File: src/rtl/better_neighbors_in_my_cluster_if.sv
// Shared-memory port of the better-neighbors stage: byte address, write strobe,
// write data and registered read data (one cycle after the address is presented).
interface better_neighbors_in_my_cluster_if #(
  parameter int WORD_WIDTH = 16
);
  logic [WORD_WIDTH-1:0] mem_addr;
  logic                  mem_wr_en;
  logic [WORD_WIDTH-1:0] mem_wdata;
  logic [WORD_WIDTH-1:0] mem_rdata;

  modport master (
    output mem_addr,
    output mem_wr_en,
    output mem_wdata,
    input  mem_rdata
  );

  modport slave (
    input  mem_addr,
    input  mem_wr_en,
    input  mem_wdata,
    output mem_rdata
  );
endinterface

File: src/rtl/better_neighbors_in_my_cluster.sv
// Scans the neighbor table, records in-cluster neighbors that beat my_best,
// tracks the best in-cluster neighbor and writes the better list and its count back.
module better_neighbors_in_my_cluster #(
  parameter int WORD_WIDTH    = 16,
  parameter int MAX_NEIGHBORS = 64,
  parameter int MAX_BETTER    = 16
) (
  input  logic                  clock,
  input  logic                  nrst,
  input  logic                  start,
  better_neighbors_in_my_cluster_if.master mem,
  input  logic [WORD_WIDTH-1:0] my_cluster_id,
  input  logic [WORD_WIDTH-1:0] my_best,
  output logic [WORD_WIDTH-1:0] best_hop,
  output logic [WORD_WIDTH-1:0] best_value,
  output logic [WORD_WIDTH-1:0] best_neighbor_id,
  output logic [WORD_WIDTH-1:0] next_sinks,
  output logic                  done
);
  localparam int IDX_W = $clog2(MAX_NEIGHBORS) + 1;
  localparam int K_W   = $clog2(MAX_BETTER) + 1;
  localparam logic [WORD_WIDTH-1:0] ADDR_ID     = WORD_WIDTH'(16'h0048);
  localparam logic [WORD_WIDTH-1:0] ADDR_CLUS   = WORD_WIDTH'(16'h00C8);
  localparam logic [WORD_WIDTH-1:0] ADDR_Q      = WORD_WIDTH'(16'h01C8);
  localparam logic [WORD_WIDTH-1:0] ADDR_SINK   = WORD_WIDTH'(16'h0248);
  localparam logic [WORD_WIDTH-1:0] ADDR_BETTER = WORD_WIDTH'(16'h0668);
  localparam logic [WORD_WIDTH-1:0] ADDR_CNT    = WORD_WIDTH'(16'h068A);
  localparam logic [WORD_WIDTH-1:0] ADDR_BCNT   = WORD_WIDTH'(16'h068C);

  typedef enum logic [3:0] {
    IDLE, RD_CNT, RD_CLUS, RD_Q, RD_ID, EVAL, WR_BETTER, NEXT, RD_SINK, WR_CNT, DONE
  } state_t;

  state_t                state_q, state_d;
  logic                  phase_q, phase_d;
  logic [IDX_W-1:0]      idx_q, idx_d;
  logic [IDX_W-1:0]      n_q, n_d;
  logic [K_W-1:0]        k_q, k_d;
  logic [WORD_WIDTH-1:0] best_hop_q, best_hop_d;
  logic [WORD_WIDTH-1:0] best_value_q, best_value_d;
  logic [WORD_WIDTH-1:0] best_id_q, best_id_d;
  logic [WORD_WIDTH-1:0] next_sinks_q, next_sinks_d;
  logic [WORD_WIDTH-1:0] q_q, q_d;
  logic [WORD_WIDTH-1:0] id_q, id_d;
  logic                  done_q, done_d;

  logic [IDX_W-1:0] n_clamp;
  logic [IDX_W-1:0] idx_next;

  assign n_clamp  = (mem.mem_rdata > WORD_WIDTH'(MAX_NEIGHBORS)) ?
                    IDX_W'(MAX_NEIGHBORS) : mem.mem_rdata[IDX_W-1:0];
  assign idx_next = idx_q + IDX_W'(1);

  always_ff @(posedge clock or negedge nrst) begin
    if (!nrst) begin
      state_q      <= IDLE;
      phase_q      <= 1'b0;
      idx_q        <= '0;
      n_q          <= '0;
      k_q          <= '0;
      best_hop_q   <= '1;
      best_value_q <= '1;
      best_id_q    <= '1;
      next_sinks_q <= '0;
      q_q          <= '0;
      id_q         <= '0;
      done_q       <= 1'b0;
    end else begin
      state_q      <= state_d;
      phase_q      <= phase_d;
      idx_q        <= idx_d;
      n_q          <= n_d;
      k_q          <= k_d;
      best_hop_q   <= best_hop_d;
      best_value_q <= best_value_d;
      best_id_q    <= best_id_d;
      next_sinks_q <= next_sinks_d;
      q_q          <= q_d;
      id_q         <= id_d;
      done_q       <= done_d;
    end
  end

  // Every read state spends two cycles: phase 0 presents the address, phase 1 samples the data.
  always_comb begin
    state_d      = state_q;
    phase_d      = phase_q;
    idx_d        = idx_q;
    n_d          = n_q;
    k_d          = k_q;
    best_hop_d   = best_hop_q;
    best_value_d = best_value_q;
    best_id_d    = best_id_q;
    next_sinks_d = next_sinks_q;
    q_d          = q_q;
    id_d         = id_q;
    done_d       = done_q;
    case (state_q)
      IDLE: begin
        if (start && !done_q) begin
          state_d = RD_CNT;
          phase_d = 1'b0;
        end
      end
      RD_CNT: begin
        phase_d = !phase_q;
        if (phase_q) begin
          n_d     = n_clamp;
          idx_d   = '0;
          state_d = (n_clamp == '0) ? WR_CNT : RD_CLUS;
        end
      end
      RD_CLUS: begin
        phase_d = !phase_q;
        if (phase_q) state_d = (mem.mem_rdata == my_cluster_id) ? RD_Q : NEXT;
      end
      RD_Q: begin
        phase_d = !phase_q;
        if (phase_q) begin
          q_d     = mem.mem_rdata;
          state_d = RD_ID;
        end
      end
      RD_ID: begin
        phase_d = !phase_q;
        if (phase_q) begin
          id_d    = mem.mem_rdata;
          state_d = EVAL;
        end
      end
      EVAL: begin
        if (q_q < best_value_q) begin
          best_hop_d   = WORD_WIDTH'(idx_q);
          best_value_d = q_q;
          best_id_d    = id_q;
        end
        state_d = (q_q < my_best && k_q < K_W'(MAX_BETTER)) ? WR_BETTER : NEXT;
      end
      WR_BETTER: begin
        k_d     = k_q + K_W'(1);
        state_d = NEXT;
      end
      NEXT: begin
        if (idx_next < n_q) begin
          idx_d   = idx_next;
          state_d = RD_CLUS;
        end else begin
          state_d = (best_hop_q != '1) ? RD_SINK : WR_CNT;
        end
      end
      RD_SINK: begin
        phase_d = !phase_q;
        if (phase_q) begin
          next_sinks_d = mem.mem_rdata;
          state_d      = WR_CNT;
        end
      end
      WR_CNT: begin
        state_d = DONE;
        done_d  = 1'b1;
      end
      DONE:    state_d = DONE;
      default: state_d = IDLE;
    endcase
  end

  // Memory address and write strobe follow directly from the registered state.
  always_comb begin
    mem.mem_addr  = '0;
    mem.mem_wr_en = 1'b0;
    mem.mem_wdata = '0;
    case (state_q)
      RD_CNT:  mem.mem_addr = ADDR_CNT;
      RD_CLUS: mem.mem_addr = ADDR_CLUS + WORD_WIDTH'({idx_q, 1'b0});
      RD_Q:    mem.mem_addr = ADDR_Q + WORD_WIDTH'({idx_q, 1'b0});
      RD_ID:   mem.mem_addr = ADDR_ID + WORD_WIDTH'({idx_q, 1'b0});
      RD_SINK: mem.mem_addr = ADDR_SINK + {best_hop_q[WORD_WIDTH-5:0], 4'b0000};
      WR_BETTER: begin
        mem.mem_addr  = ADDR_BETTER + WORD_WIDTH'({k_q, 1'b0});
        mem.mem_wr_en = 1'b1;
        mem.mem_wdata = id_q;
      end
      WR_CNT: begin
        mem.mem_addr  = ADDR_BCNT;
        mem.mem_wr_en = 1'b1;
        mem.mem_wdata = WORD_WIDTH'(k_q);
      end
      default: ;
    endcase
  end

  assign best_hop         = best_hop_q;
  assign best_value       = best_value_q;
  assign best_neighbor_id = best_id_q;
  assign next_sinks       = next_sinks_q;
  assign done             = done_q;
endmodule

File: src/flat_wrapper.sv
// flat-port wrapper written by rule: the top's interface ports become plain ports
module better_neighbors_in_my_cluster_flat 
#(
  parameter int WORD_WIDTH    = 16,
  parameter int MAX_NEIGHBORS = 64,
  parameter int MAX_BETTER    = 16
)
  (clock, nrst, start, my_cluster_id, my_best, best_hop, best_value, best_neighbor_id, next_sinks, done, mem_mem_addr, mem_mem_wr_en, mem_mem_wdata, mem_mem_rdata);
  better_neighbors_in_my_cluster_if #(.WORD_WIDTH(WORD_WIDTH)) mem_i ();
  input  logic clock;
  input  logic nrst;
  input  logic start;
  input  logic [WORD_WIDTH-1:0] my_cluster_id;
  input  logic [WORD_WIDTH-1:0] my_best;
  output logic [WORD_WIDTH-1:0] best_hop;
  output logic [WORD_WIDTH-1:0] best_value;
  output logic [WORD_WIDTH-1:0] best_neighbor_id;
  output logic [WORD_WIDTH-1:0] next_sinks;
  output logic done;
  output wire logic [$bits(mem_i.mem_addr)-1:0] mem_mem_addr;
  output wire logic [$bits(mem_i.mem_wr_en)-1:0] mem_mem_wr_en;
  output wire logic [$bits(mem_i.mem_wdata)-1:0] mem_mem_wdata;
  input wire logic [$bits(mem_i.mem_rdata)-1:0] mem_mem_rdata;
  assign mem_mem_addr = mem_i.mem_addr;
  assign mem_mem_wr_en = mem_i.mem_wr_en;
  assign mem_mem_wdata = mem_i.mem_wdata;
  assign mem_i.mem_rdata = mem_mem_rdata;
  better_neighbors_in_my_cluster #(.WORD_WIDTH(WORD_WIDTH), .MAX_NEIGHBORS(MAX_NEIGHBORS), .MAX_BETTER(MAX_BETTER)) u_core (.clock(clock), .nrst(nrst), .start(start), .mem(mem_i), .my_cluster_id(my_cluster_id), .my_best(my_best), .best_hop(best_hop), .best_value(best_value), .best_neighbor_id(best_neighbor_id), .next_sinks(next_sinks), .done(done));
endmodule
File: config.mk
export PLATFORM = ihp-sg13g2
export DESIGN_NAME = better_neighbors_in_my_cluster_flat
export DESIGN_NICKNAME = d
export VERILOG_FILES = /design/src/rtl/better_neighbors_in_my_cluster_if.sv /design/src/rtl/better_neighbors_in_my_cluster.sv /design/src/flat_wrapper.sv
export SDC_FILE = /design/constraint.sdc
export NUM_CORES = 1
export LEC_CHECK = 0
export ABC_AREA = 1
export BUFFER_PORTS_ARGS = -buffer_cell sg13g2_buf_2
export CORE_ASPECT_RATIO = 0.8
export CORE_UTILIZATION = 30
export DETAILED_ROUTE_END_ITERATION = 8
export SLEW_MARGIN = 20
export SYNTH_ARGS = -nofsm -noshare
export SYNTH_HDL_FRONTEND = slang
export SYNTH_SLANG_ARGS = --single-unit
File: constraint.sdc
create_clock -name clock -period 1.8 [get_ports clock]
set_input_delay 0 -clock clock [delete_from_list [all_inputs] [get_ports clock]]
set_output_delay 0 -clock clock [all_outputs]
set_load 0.005 [all_outputs]
=== Word level (Yosys, flattened, before mapping) ===
Index checks and enable logic that the tools add are counted.

* Register bits after elaboration: 121
* Output and inout bits: 98
* Logic and storage cells: 83

* Add/subtract/negate cells: 7
* $lt $le $gt $ge: 5
* Equal/unequal tests: 19
* Multiplexer cells: 21
* Reductions and logical operators: 19

{| class="wikitable"
|+ Operator list
! kind !! number
|-
| 16-bit one-hot mux with 7 select lines || 1
|-
| 4-bit one-hot mux with 10 select lines || 1
|-
| 16-bit less-than comparator || 2
|-
| 4-bit two-way mux || 8
|-
| 16-bit one-hot mux with 2 select lines || 1
|-
| 7-bit two-way mux || 3
|-
| 10-bit by 16-bit adder with 16-bit output (first input constant) || 1
|-
| 16-bit == test || 1
|-
| 4-bit by 3-bit == test with 1-bit output (second input constant) || 4
|-
| 16-bit by 7-bit > comparator with 1-bit output (second input constant) || 1
|-
| 16-bit != test (second input constant) || 1
|-
| 2-bit by 1-bit != test with 1-bit output (second input constant) || 7
|-
| 7-bit one-hot mux with 2 select lines || 1
|-
| 11-bit by 6-bit adder with 12-bit output (first input constant) || 1
|-
| 4-bit == test (second input constant) || 3
|-
| 2-bit AND reduction || 6
|-
| 9-bit by 8-bit adder with 10-bit output (first input constant) || 1
|-
| 7-bit by 8-bit adder with 9-bit output (first input constant) || 1
|-
| 8-bit by 8-bit adder with 9-bit output (first input constant) || 1
|-
| 4-bit by 2-bit == test with 1-bit output (second input constant) || 2
|-
| 7-bit by 1-bit adder with 7-bit output (second input constant) || 1
|-
| 7-bit zero test || 1
|-
| 7-bit less-than comparator || 1
|-
| 6-bit AND reduction || 1
|-
| other kinds (13) || 20
|}

=== Logic depth before layout (Yosys ltp) ===
Gate-level depths: netlist of run 1.

* Word-level depth: 6
* Depth in mapped cells: 19
* Mapped depth without buffers: 18

=== Least setup slack after synthesis of run 1 ===
OpenSTA, ideal clock, no wires.

* Path kind: register to register
* Start point: reg u_core.idx_q[2]
* End point: reg u_core.idx_q[0]
* Data arrival time: 1145 ps
* Required time: 1683 ps
* Path slack: 538 ps
* Stages on the path, launching flop included: 15
* Buffers on the path: 0
* Clock period less this slack: 1262 ps
* Cell sequence: dfrbpq_1 nand2_2 nor2_2 inv_2 nor2_2 nand2_1 xnor2_1 a21oi_2 nand2_1 o21ai_1 nand2b_2 nand2_2 inv_4 nand2_1 nand2_1

* Word-level cells in the longest chain between the ends: 4

{| class="wikitable"
|+ Ends and longest elaborated chain
! what !! RTL line !! text
|-
| from (decl) || better_neighbors_in_my_cluster.sv:36 || <nowiki>logic [IDX_W-1:0] idx_q, idx_d;</nowiki>
|-
| from (signal assigned) || better_neighbors_in_my_cluster.sv:71 || <nowiki>idx_q <= idx_d;</nowiki>
|-
| 7-bit by 1-bit adder with 7-bit output || better_neighbors_in_my_cluster.sv:52 || <nowiki>assign idx_next = idx_q + IDX_W'(1);</nowiki>
|-
| 7-bit less-than comparator || better_neighbors_in_my_cluster.sv:144 || <nowiki>if (idx_next < n_q) begin</nowiki>
|-
| 2-bit by 1-bit != test with 1-bit output (no line) || n/a ||
|-
| 3-bit AND reduction (no line) || n/a ||
|}

Every way passes these cells.
A chain may end at the register's enable or synchronous reset.

=== Final worst setup path of run 1 ===
* Start point: reg u_core.state_q[1]
* End point: out mem_mem_addr[1]

* Word-level cells in the longest chain between the ends: 2
* Elaborated cells on any way between the ends: 8
* Classes of those cells: eq/ne (7); mux (1)

{| class="wikitable"
|+ Ends and longest elaborated chain
! what !! RTL line !! text
|-
| from (decl) || better_neighbors_in_my_cluster.sv:34 || <nowiki>state_t state_q, state_d;</nowiki>
|-
| from (signal assigned) || better_neighbors_in_my_cluster.sv:69 || <nowiki>state_q <= state_d;</nowiki>
|-
| 4-bit == test, or another cell as far along || better_neighbors_in_my_cluster.sv:172 || <nowiki>case (state_q)</nowiki>
|-
| 16-bit one-hot mux with 7 select lines * || better_neighbors_in_my_cluster.sv:172 ||
|-
| to (decl) || flat_wrapper.sv:20 || <nowiki>output wire logic [$bits(mem_i.mem_addr)-1:0] mem_mem_addr;</nowiki>
|}

Every way passes the cells marked *; elsewhere a longest branch is shown, timed or not.

==> reports/qor.csv, run 1 <==
stage,metric,value,unit
timing,relative slew slack,87.4,%
power,pwr dens,855,nW/um^2
logic_synthesis,Yosys warnings,1,
logic_synthesis,Synth area leaders,"dfrbpq_1 (48%), nand2_1 (15%), inv_1 (6.8%), o21ai_1 (6.8%), nand3_1 (5.2%)",
placement,port bufs,147,
power,overall power,12.7,mW
die,chip width,253,um
logic_synthesis,syn_nets,899,
cts,Worst-Skew Late Latency,0.36,ns
placement,RePlAce Congestion,0.561,
critical_path,R2R Setup Slk,0.21,ns
drt,total wire length,29300,um
drt,initial DRC count,289,
logic_synthesis,Synth Instances,848,
power,P_leak,1470,nW
timing,Final Hold Viols,0,
cells_and_area,# diodes,0,
timing,endpoints failing setup,0,
timing,post-layout minimum cycle time,1.64,ns
die,die height,209,um
logic_synthesis,sequential element share of the synthesized area,48.5,%
logic_synthesis,top-area cell type share of the netlist area,48.5,%
die,core area,37000,um^2
critical_path,critical path launch point,u_core.state_q[1]$_DFFE_PN0P_,
drt,Post-DRT Antenna Nets,0,
cts,Bufs on Longest Clock Path,3,
logic_synthesis,Synth cell types,33,
cells_and_area,Layout area overhead,30.4,%
power,Reg power frac,43.8,%
critical_path,Critical Path AT,1.64,ns
logic_synthesis,largest area contributor in the synthesized netlist,dfrbpq_1,
cells_and_area,final non-filler cell total,1104,
logic_synthesis,synthesized cell area,11400,um^2
logic_synthesis,Yosys reg bits,113,
cells_and_area,Nets,1142,
cells_and_area,share of layout cells above drive strength 1,21.1,%
drt,drt via density,5.52,
cts,Sink Count,113,
cells_and_area,"Core Util, Final",40.3,%
critical_path,Crit path largest cell delay,0.22,ns
timing,max-fanout violation count,1,
drt,per-cell routed wire length,26.6,um
global_route,first-pass GRT wire length,43900,um
critical_path,"Max FO, Critical Path",7,
run_status,status,"complete, but fails checks",
critical_path,Worst path depth,10,
power,Gate power share,27.0,%
critical_path,CP startpoint kind,register,
timing,Sum Neg Setup Slack,0,ns
drt,DRC viols,0,
critical_path,"Largest delay share family, worst path",buffers and inverters,
logic_synthesis,syn_area_per_cell,13.5,um^2
die,std cell rows,45,
power,Sw Share,28.6,%
global_route,initial antenna violation count,0,
timing,clk_skew,0.00809,ns
placement,placed instance count,1015,
job,Max-Cap Viols,0,
critical_path,crit-path cells,inv_1 -> nor2_1 -> inv_1 -> nor2_2 -> inv_2 -> buf_1 -> nor2_1 -> nor2_1 -> o21ai_1 -> buf_2,
timing,Max Clk Rate,610,MHz
critical_path,data required time of the worst path,1.80,ns
drt,Initial DRT Pass Iterations,4,
critical_path,Critical R2R Capture,u_core.best_hop[1]$_DFFE_PN1P_,
die,Initial Util,30.9,%
cts,Num CTS Buffers,49,
die,DIE AREA,53000,um^2
global_route,total overflow reported by the global router,0,
cts,CTS clock-pin slew for the worst setup and hold paths,0.02,ns
hold_path,Min-Delay Path Class,input pin to register,
critical_path,reg2reg start,u_core.q_q[1]$_DFFE_PN0P_,
power,clock power share,29.2,%
power,Sw Pwr,3.64,mW
power,Internal Pwr Total,9.09,mW
critical_path,crit path capture type,output pin,
timing,fin worst setup slack,0.161,ns
global_route,vias in the first global route,6332,
die,tapcell count,0,
critical_path,Worst Reg-to-Reg Cells,20,
drt,vias post-DR,6091,
placement,Post-DP Area,12900,um^2
timing,period utilization,91.0,%
timing,slew of the pin with the lowest slew margin,0.315,ns
critical_path,"most used cell, CP",nor2_1,
critical_path,Crit Path Category,register to output pin,
power,Peak VDD IR,9.53,mV
placement,Setup WS pre-CTS,0.226,ns
cells_and_area,FILL cells,2353,
cts,H-tree depth,5,
run_status,failing checks,fanout limit,
hold_path,worst hold start,my_best[14],
global_route,GR Util All Layers,7.23,%
die,Top-Level Pins,149,
timing,final hold slack,0.0526,ns
placement,Post-DP HPWL,23200,um
cts,CTS tree,done,
critical_path,Crit-path slowest cell,dfrbpq_1,
critical_path,CP Buf/Inv Count,5,
critical_path,worst setup path endpoint,mem_mem_addr[1],
cells_and_area,design area,14900,um^2
global_route,largest net degree at the start of global routing,17,
timing,"Slew Viols, Final",0,
cts,Clock Tree Root,buf_8,
## cells by family after synthesis
| family | after synthesis | share of synthesized area, % |
|---|---|---|
| multiplexers | 1 | 0.159 |
| XOR/XNOR | 28 | 3.56 |
| buffers and inverters | 188 | 10.1 |
| flip-flops | 113 | 48.5 |
| AND/OR/NAND/NOR | 398 | 27.7 |
| AO/OA/AOI/OAI | 119 | 9.85 |
| other | 1 | 0.0636 |
## sequential cells by signal, summed over array words and instances (netlist names)
register and flops:
u_core.best_neighbor_id 16, u_core.best_value 16, u_core.id_q 16, u_core.next_sinks 16, u_core.q_q 16, u_core.best_hop 8
u_core.idx_q 7, u_core.n_q 7, u_core.k_q 5, u_core.state_q 4, u_core.done 1, u_core.phase_q 1
## cells in the mapped netlist
master    number
nand2_1      231
inv_1        143
dfrbpq_1     113
o21ai_1       85
nand3_1       65
nor2_1        54
buf_1         27
a21oi_1       16
xnor2_1       15
a22oi_1       14
xor2_1        13
buf_2         10
nor2_2         8
nor2b_1        8
nand2_2        6
nand2b_1       5
nor3_1         5
nor4_1         5
inv_2          4
nand4_1        4
a221oi_1       2
and2_1         2
and3_1         2
buf_4          2
a21o_1         1
a21oi_2        1
buf_8          1
inv_4          1
mux2_1         1
nand2b_2       1
nor3_2         1
nor4_2         1
tielo          1
## cell usage in the layout, fill, tap and decap left out, drive strengths merged
cell type,instances
nand2b,6
a21oi,17
tielo,1
nand4,4
a21o,1
a22oi,14
inv,163
dfrbpq,113
nor2b,8
o21ai,85
dlygate4sd3,21
nand3,65
nand2,237
and3,2
xnor2,15
and2,2
buf,260
a221oi,2
nor4,6
nor3,6
mux2,1
nor2,62
xor2,13
## power by group through the flow
stage,logic (mW),registers [mW],clock network (mW)
finish,3.44,5.58,3.72
global route,3.89,5.68,3.88
CTS,3.44,5.58,3.73
detailed placement,3.38,5.59,0
global placement,3.35,5.58,0
floorplan,2.06,5.35,0
## per-layer routing
metal / part of all wire, % / global-route usage, % / wire length [um]
Metal3: 47 / 12.6 / 13800
Metal2: 51 / 16.7 / 15000
Metal5: 0 / 0 / 0
Metal4: 2.1 / 0.0163 / 611
## what timing repair did
| action | in CTS | in global routing |
|---|---|---|
| resized for setup | 2 | 7 |
| endpoints found under the setup margin | 9 | 21 |
| hold buffers | 21 | 0 |
| setup buffers | 0 | 4 |
| hold endpoints to repair | 59 | 0 |
## worst min-delay path, delay by kind of cell
kind / cells / cell delay [ns]
buffers and inverters: 1 / 0.07
AND/OR/NAND/NOR: 4 / 0.25
AO/OA/AOI/OAI: 1 / 0.05
## how the worst min path moves through the flow
stage	end	slack, ns	cells after the start
after floorplan	u_core.best_hop[0]$_DFFE_PN1P_	0.1	0
after global placement	u_core.n_q[3]$_DFFE_PN0P_	0.20	3
after detailed placement	u_core.n_q[3]$_DFFE_PN0P_	0.21	3
after CTS	u_core.state_q[0]$_DFFE_PN0P_	0.04	6
after global routing	u_core.state_q[0]$_DFFE_PN0P_	0.06	6
final	u_core.state_q[0]$_DFFE_PN0P_	0.05	6
## area by class of cell
cell class | count | area (um^2) | share of cell area (%)
flip-flops and latches | 113 | 5540 | 37.2
multi-input cells | 546 | 4730 | 31.7
repair buffers | 232 | 2210 | 14.8
clock buffers | 49 | 1500 | 10.1
inverters | 148 | 824 | 5.53
clock inverters | 15 | 81.6 | 0.548
tie cells | 1 | 7.26 | 0.0487
No activity file was read; power rests on OpenSTA's default activity.
==> run 2: changes to the inputs <==
BUFFER_PORTS_ARGS = -buffer_cell sg13g2_buf_4   (was -buffer_cell sg13g2_buf_2)
==> run 2 against run 1 <==
Against the previous run:
- the run still ends with fanout limit unresolved
- power grew 3.1%
- flip-flop and latch count is the same
- worst setup slack lost 0.0078 ns
- via count shrank 0.57%
- maximum frequency shrank 0.47%
- cell area grew 4.8%
- sequential share of layout area shrank 1.7 points
- routed wire length grew 0.41%
- die area is the same
- critical path type is now register to register
==> reports/qor.csv, run 2 (synthesis gave the netlist of run 1 again) <==
stage,metric,value,unit
timing,clk_skew,0.0102,ns
timing,fin worst setup slack,0.153,ns
global_route,GR Util All Layers,7.34,%
global_route,initial antenna violation count,0,
cts,H-tree depth,5,
timing,final hold slack,0.0387,ns
timing,Max Clk Rate,607,MHz
die,tapcell count,0,
critical_path,critical path launch point,u_core.state_q[0]$_DFFE_PN0P_,
power,Peak VDD IR,34.8,mV
global_route,largest net degree at the start of global routing,17,
placement,RePlAce Congestion,0.556,
cts,Clock Tree Root,buf_8,
cells_and_area,"commonest non-fill, non-tap cells in the layout","nand2_1 (231), inv_1 (157), buf_4 (148)",
run_status,status,"complete, but fails checks",
global_route,first-pass GRT wire length,44700,um
hold_path,Min-Delay Path Class,input pin to register,
cts,CTS tree,done,
critical_path,Critical Path AT,1.88,ns
cells_and_area,"most common cell after layout, fill and taps aside",nand2_1,
hold_path,worst hold start,my_cluster_id[1],
timing,endpoints failing setup,0,
cells_and_area,Nets,1139,
cts,Worst-Skew Late Latency,0.37,ns
timing,Final Hold Viols,0,
die,Top-Level Pins,149,
drt,per-cell routed wire length,26.8,um
cells_and_area,design area,15600,um^2
cts,postcts setup bufs,0,
drt,drt via density,5.50,
run_status,failing checks,fanout limit,
timing,relative slew slack,87.6,%
timing,"Slew Viols, Final",0,
die,DIE AREA,53000,um^2
critical_path,Crit Path Category,register to register,
cts,Sink Count,113,
cts,Num CTS Buffers,49,
placement,Post-DP Area,13700,um^2
cts,CTS clock-pin slew for the worst setup and hold paths,0.03,ns
power,P_leak,1440,nW
cells_and_area,# diodes,0,
die,die height,209,um
placement,Setup WS pre-CTS,0.203,ns
global_route,total overflow reported by the global router,0,
drt,Post-DRT Antenna Nets,0,
timing,slew of the pin with the lowest slew margin,0.311,ns
drt,vias post-DR,6056,
cts,Bufs on Longest Clock Path,3,
power,pwr dens,841,nW/um^2
placement,port bufs,147,
drt,initial DRC count,251,
timing,Sum Neg Setup Slack,0,ns
timing,post-layout minimum cycle time,1.65,ns
drt,Initial DRT Pass Iterations,4,
die,Initial Util,30.9,%
drt,DRC viols,0,
critical_path,CP startpoint kind,register,
power,overall power,13.1,mW
critical_path,"Max FO, Critical Path",7,
timing,max-fanout violation count,1,
job,Max-Cap Viols,0,
placement,Post-DP HPWL,23300,um
global_route,vias in the first global route,6508,
die,core area,37000,um^2
die,chip width,253,um
cells_and_area,Layout area overhead,36.7,%
critical_path,reg2reg start,u_core.state_q[0]$_DFFE_PN0P_,
timing,period utilization,91.5,%
critical_path,crit path capture type,register,
critical_path,data required time of the worst path,2.04,ns
cells_and_area,share of layout cells above drive strength 1,21.0,%
cells_and_area,FILL cells,2343,
die,std cell rows,45,
drt,total wire length,29500,um
[run 2: cell types whose count changed in the layout (fill, tap and decap cells not counted), moves of 2 or more]
cell,change
buf_1,-3
buf_2,-143
buf_4,+148
buf_8,-3
dlygate4sd3_1,-2
inv_1,+2
inv_2,-2
[run 2: repair_timing]
action | in CTS | in global routing
setup endpoints to repair | 0 | 17
endpoints found under the hold margin | 59 | 0
hold buffers | 19 | 0
resized for setup | 0 | 8
[run 2: cell type report]
cell class	instances	area [um^2]	area share (%)
inverter	148	820	5.25
timing repair buffer	229	2940	18.8
tie	1	7.26	0.0465
clock buffer	49	1500	9.64
sequential	113	5540	35.5
multi-input combinational	546	4720	30.3
clock inverter	15	81.6	0.523
[run 2: per-stage QoR]
step	util, %	instances
2_1_floorplan	-	848
3_3_place_gp	37.0	1018
3_5_place_dp	37.0	1018
4_1_cts	42.2	1101
5_1_grt	42.2	1101
6_report	42.2	1101
[run 2: power by group]
part	internal (mW)	total [mW]	switching (mW)
Sequential	4.99	5.56	0.569
Combinational	1.79	3.83	2.04
Clock	2.65	3.73	1.08
Total	9.44	13.1	3.69
[run 2: worst paths after layout]
path | to | slack [ns] | depth (start not counted)
setup reg to reg | u_core.n_q[4]$_DFFE_PN0P_ | 0.15 | 10
hold reg to reg | u_core.best_neighbor_id[10]$_DFFE_PN1P_ | 0.28 | 2
hold / removal | u_core.state_q[2]$_DFFE_PN0P_ | 0.04 | 5
setup / recovery | u_core.n_q[4]$_DFFE_PN0P_ | 0.15 | 10
min in group asynchronous | u_core.next_sinks[9]$_DFFE_PN0P_ | 0.22 | 2
max in group asynchronous | u_core.best_neighbor_id[12]$_DFFE_PN1P_ | 1.01 | 4
[run 2: worst max-delay path, stage by stage (launching register included)]
cell and delay, ns:
dfrbpq_1 0.26, inv_1 0.08, nor2_2 0.08, inv_1 0.11, nor2_2 0.14, inv_1 0.07
nor2_1 0.11, buf_1 0.14, nand3_1 0.09, dlygate4sd3_1 0.39, o21ai_1 0.04
[run 2: per-layer routing]
metal | GRT usage, % | vias up | wire length, um
Metal1 | - | 3228 | -
Metal2 | 17.2 | 2767 | 15300
Metal3 | 12.6 | 61 | 13800
Metal4 | 0 | 0 | 349
Metal5 | 0 | - | 0
==> run 3: changes to the inputs <==
ABC_AREA = unset   (was 1)
==> run 3 against run 2 <==
Against the previous run:
- final cell count is 12% lower
- the run still ends with fanout limit unresolved
- sequential share of layout area is 0.20 points lower
- critical path depth is 2 lower
==> reports/qor.csv, run 3 <==
stage,metric,value,unit
timing,Sum Neg Setup Slack,0,ns
cts,CTS clock-pin slew for the worst setup and hold paths,0.02,ns
critical_path,"Max FO, Critical Path",6,
cts,CTS tree,done,
timing,clk_skew,0.0104,ns
drt,Initial DRT Pass Iterations,4,
timing,endpoints failing setup,0,
cts,Clock Tree Root,buf_8,
timing,Max Clk Rate,590,MHz
logic_synthesis,Synth top cells by count,"dfrbpq_1 (113), inv_1 (101), mux2_1 (73)",
die,core area,38300,um^2
logic_synthesis,syn_nets,781,
die,die height,212,um
placement,port bufs,147,
cells_and_area,Layout area overhead,33.9,%
logic_synthesis,top-area cell type share of the netlist area,47.2,%
die,Top-Level Pins,149,
timing,max-fanout violation count,1,
hold_path,Min-Delay Path Class,input pin to register,
timing,RSZ-0062 raised after global routing,false,
timing,period utilization,94.2,%
drt,vias post-DR,5727,
logic_synthesis,largest area contributor in the synthesized netlist,dfrbpq_1,
job,Max-Cap Viols,0,
critical_path,Crit Path Category,register to register,
critical_path,crit path capture type,register,
critical_path,CP startpoint kind,register,
timing,Final Hold Viols,0,
die,chip width,256,um
placement,RePlAce Congestion,0.484,
logic_synthesis,syn_area_per_cell,16.1,um^2
critical_path,Critical Path AT,1.94,ns
drt,Post-DRT Antenna Nets,0,
drt,total wire length,29600,um
global_route,largest net degree at the start of global routing,17,
global_route,first-pass GRT wire length,44300,um
logic_synthesis,top-count cell post-synth,dfrbpq_1,
drt,per-cell routed wire length,30.6,um
cts,Sink Count,113,
placement,Post-DP HPWL,23400,um
critical_path,data required time of the worst path,2.04,ns
timing,slew of the pin with the lowest slew margin,0.332,ns
power,Peak VDD IR,9.10,mV
logic_synthesis,Yosys reg bits,113,
die,std cell rows,46,
cells_and_area,Nets,1007,
cts,Bufs on Longest Clock Path,3,
cts,H-tree depth,5,
global_route,initial antenna violation count,0,
timing,"Slew Viols, Final",0,
global_route,total overflow reported by the global router,0,
cts,Worst-Skew Late Latency,0.37,ns
logic_synthesis,Synth Flop Type,dfrbpq_1,
global_route,vias in the first global route,6072,
timing,post-layout minimum cycle time,1.70,ns
run_status,failing checks,fanout limit,
drt,DRC viols,0,
cts,Num CTS Buffers,49,
logic_synthesis,synthesized cell area,11700,um^2
cells_and_area,# diodes,0,
power,pwr dens,854,nW/um^2
die,Initial Util,30.6,%
global_route,GR Util All Layers,7.22,%
placement,placed instance count,885,
logic_synthesis,Synth cell types,34,
logic_synthesis,Synth Instances,730,
logic_synthesis,Synth area leaders,"dfrbpq_1 (47%), mux2_1 (11%), inv_1 (4.7%), o21ai_1 (3.7%), nand2_1 (3.3%)",
timing,final hold slack,0.0485,ns
cells_and_area,"most common cell after layout, fill and taps aside",buf_4,
drt,initial DRC count,277,
die,tapcell count,0,
drt,drt via density,5.91,
run_status,status,"complete, but fails checks",
power,P_leak,1540,nW
cells_and_area,"commonest non-fill, non-tap cells in the layout","buf_4 (148), inv_1 (116), dfrbpq_1 (113)",
die,DIE AREA,54200,um^2
cells_and_area,share of layout cells above drive strength 1,21.8,%
logic_synthesis,Yosys warnings,1,
logic_synthesis,sequential element share of the synthesized area,47.2,%
timing,relative slew slack,86.8,%
cells_and_area,final non-filler cell total,969,
==> run 3: power breakdown <==
part,switching (mW),internal (mW)
combinational,1.85,2.21
sequential,0.651,4.97
clock,1.07,2.65
==> run 3: area by class of cell <==
type | count | area (um^2)
Clock buffer | 49 | 1500
Sequential cell | 113 | 5540
Clock inverter | 15 | 81.6
Inverter | 101 | 550
Fill cell | 2325 | 22600
Timing Repair Buffer | 233 | 2940
Tie cell | 1 | 7.26
Multi-Input combinational cell | 457 | 5080
==> run 3: worst paths after layout <==
path | from | endpoint | slack [ns] | cells past startpoint
worst min register to register | u_core.done$_DFFE_PN0P_ | u_core.done$_DFFE_PN0P_ | 0.30 | 2
worst max register to register | u_core.idx_q[2]$_DFFE_PN0P_ | u_core.idx_q[1]$_DFFE_PN0P_ | 0.10 | 8
worst max-delay path | u_core.idx_q[2]$_DFFE_PN0P_ | u_core.idx_q[1]$_DFFE_PN0P_ | 0.10 | 8
max in group asynchronous | nrst | u_core.best_hop[1]$_DFFE_PN1P_ | 1.02 | 4
worst min-delay path | my_cluster_id[0] | u_core.state_q[2]$_DFFE_PN0P_ | 0.05 | 6
min in group asynchronous | nrst | u_core.best_value[8]$_DFFE_PN1P_ | 0.22 | 2
==> run 3: logic make-up after synthesis <==
family,synth area share [%]
and+or+nand+nor,17.0
buffers and inverters,9.41
AOI/OAI and AO/OA,10.4
DFF,47.2
muxes,11.5
xor gates and xnor gates,4.46
other,0.0619
==> run 3: critical path: stages, from the launching register on <==
cell	delay, ns
dfrbpq_1	0.22
and4_1	0.28
nand4_1	0.24
a21o_1	0.18
and3_2	0.10
a221oi_1	0.28
buf_1	0.17
nand2_1	0.06
nand4_1	0.04
==> run 3: layer usage <==
metal / global-route usage (%) / wire length (um) / share of wire (%) / vias to the layer above
Metal2: 16.5 / 15000 / 51 / 2665
Metal5: 0 / 0 / 0 / -
Metal1: - / - / - / 2974
Metal4: 0.136 / 581 / 2.0 / 0
Metal3: 12.6 / 14100 / 47 / 88
==> run 3: metrics by stage <==
| stage | utilization, % | power, mW | worst slack, ns | instance area [um^2] |
|---|---|---|---|---|
| 2_1_floorplan | - | 7.72 | 0.400 | 11700 |
| 3_3_place_gp | 36.0 | 9.64 | 0.197 | 13800 |
| 3_5_place_dp | 36.0 | 9.69 | 0.0853 | 13800 |
| 4_1_cts | 40.9 | 13.5 | 0.0637 | 15700 |
| 5_1_grt | 41.0 | 14.1 | 0.00301 | 15700 |
| 6_report | 41.0 | 13.4 | 0.104 | 15700 |
==> run 3: what timing repair did <==
item                                   4_1_cts  5_1_grt
pin swaps                                    0        1
endpoints found under the hold margin       60        0
gates resized for setup                      1        3
setup buffers                                0        2
hold buffers                                18        0
setup endpoints to repair                    2       16
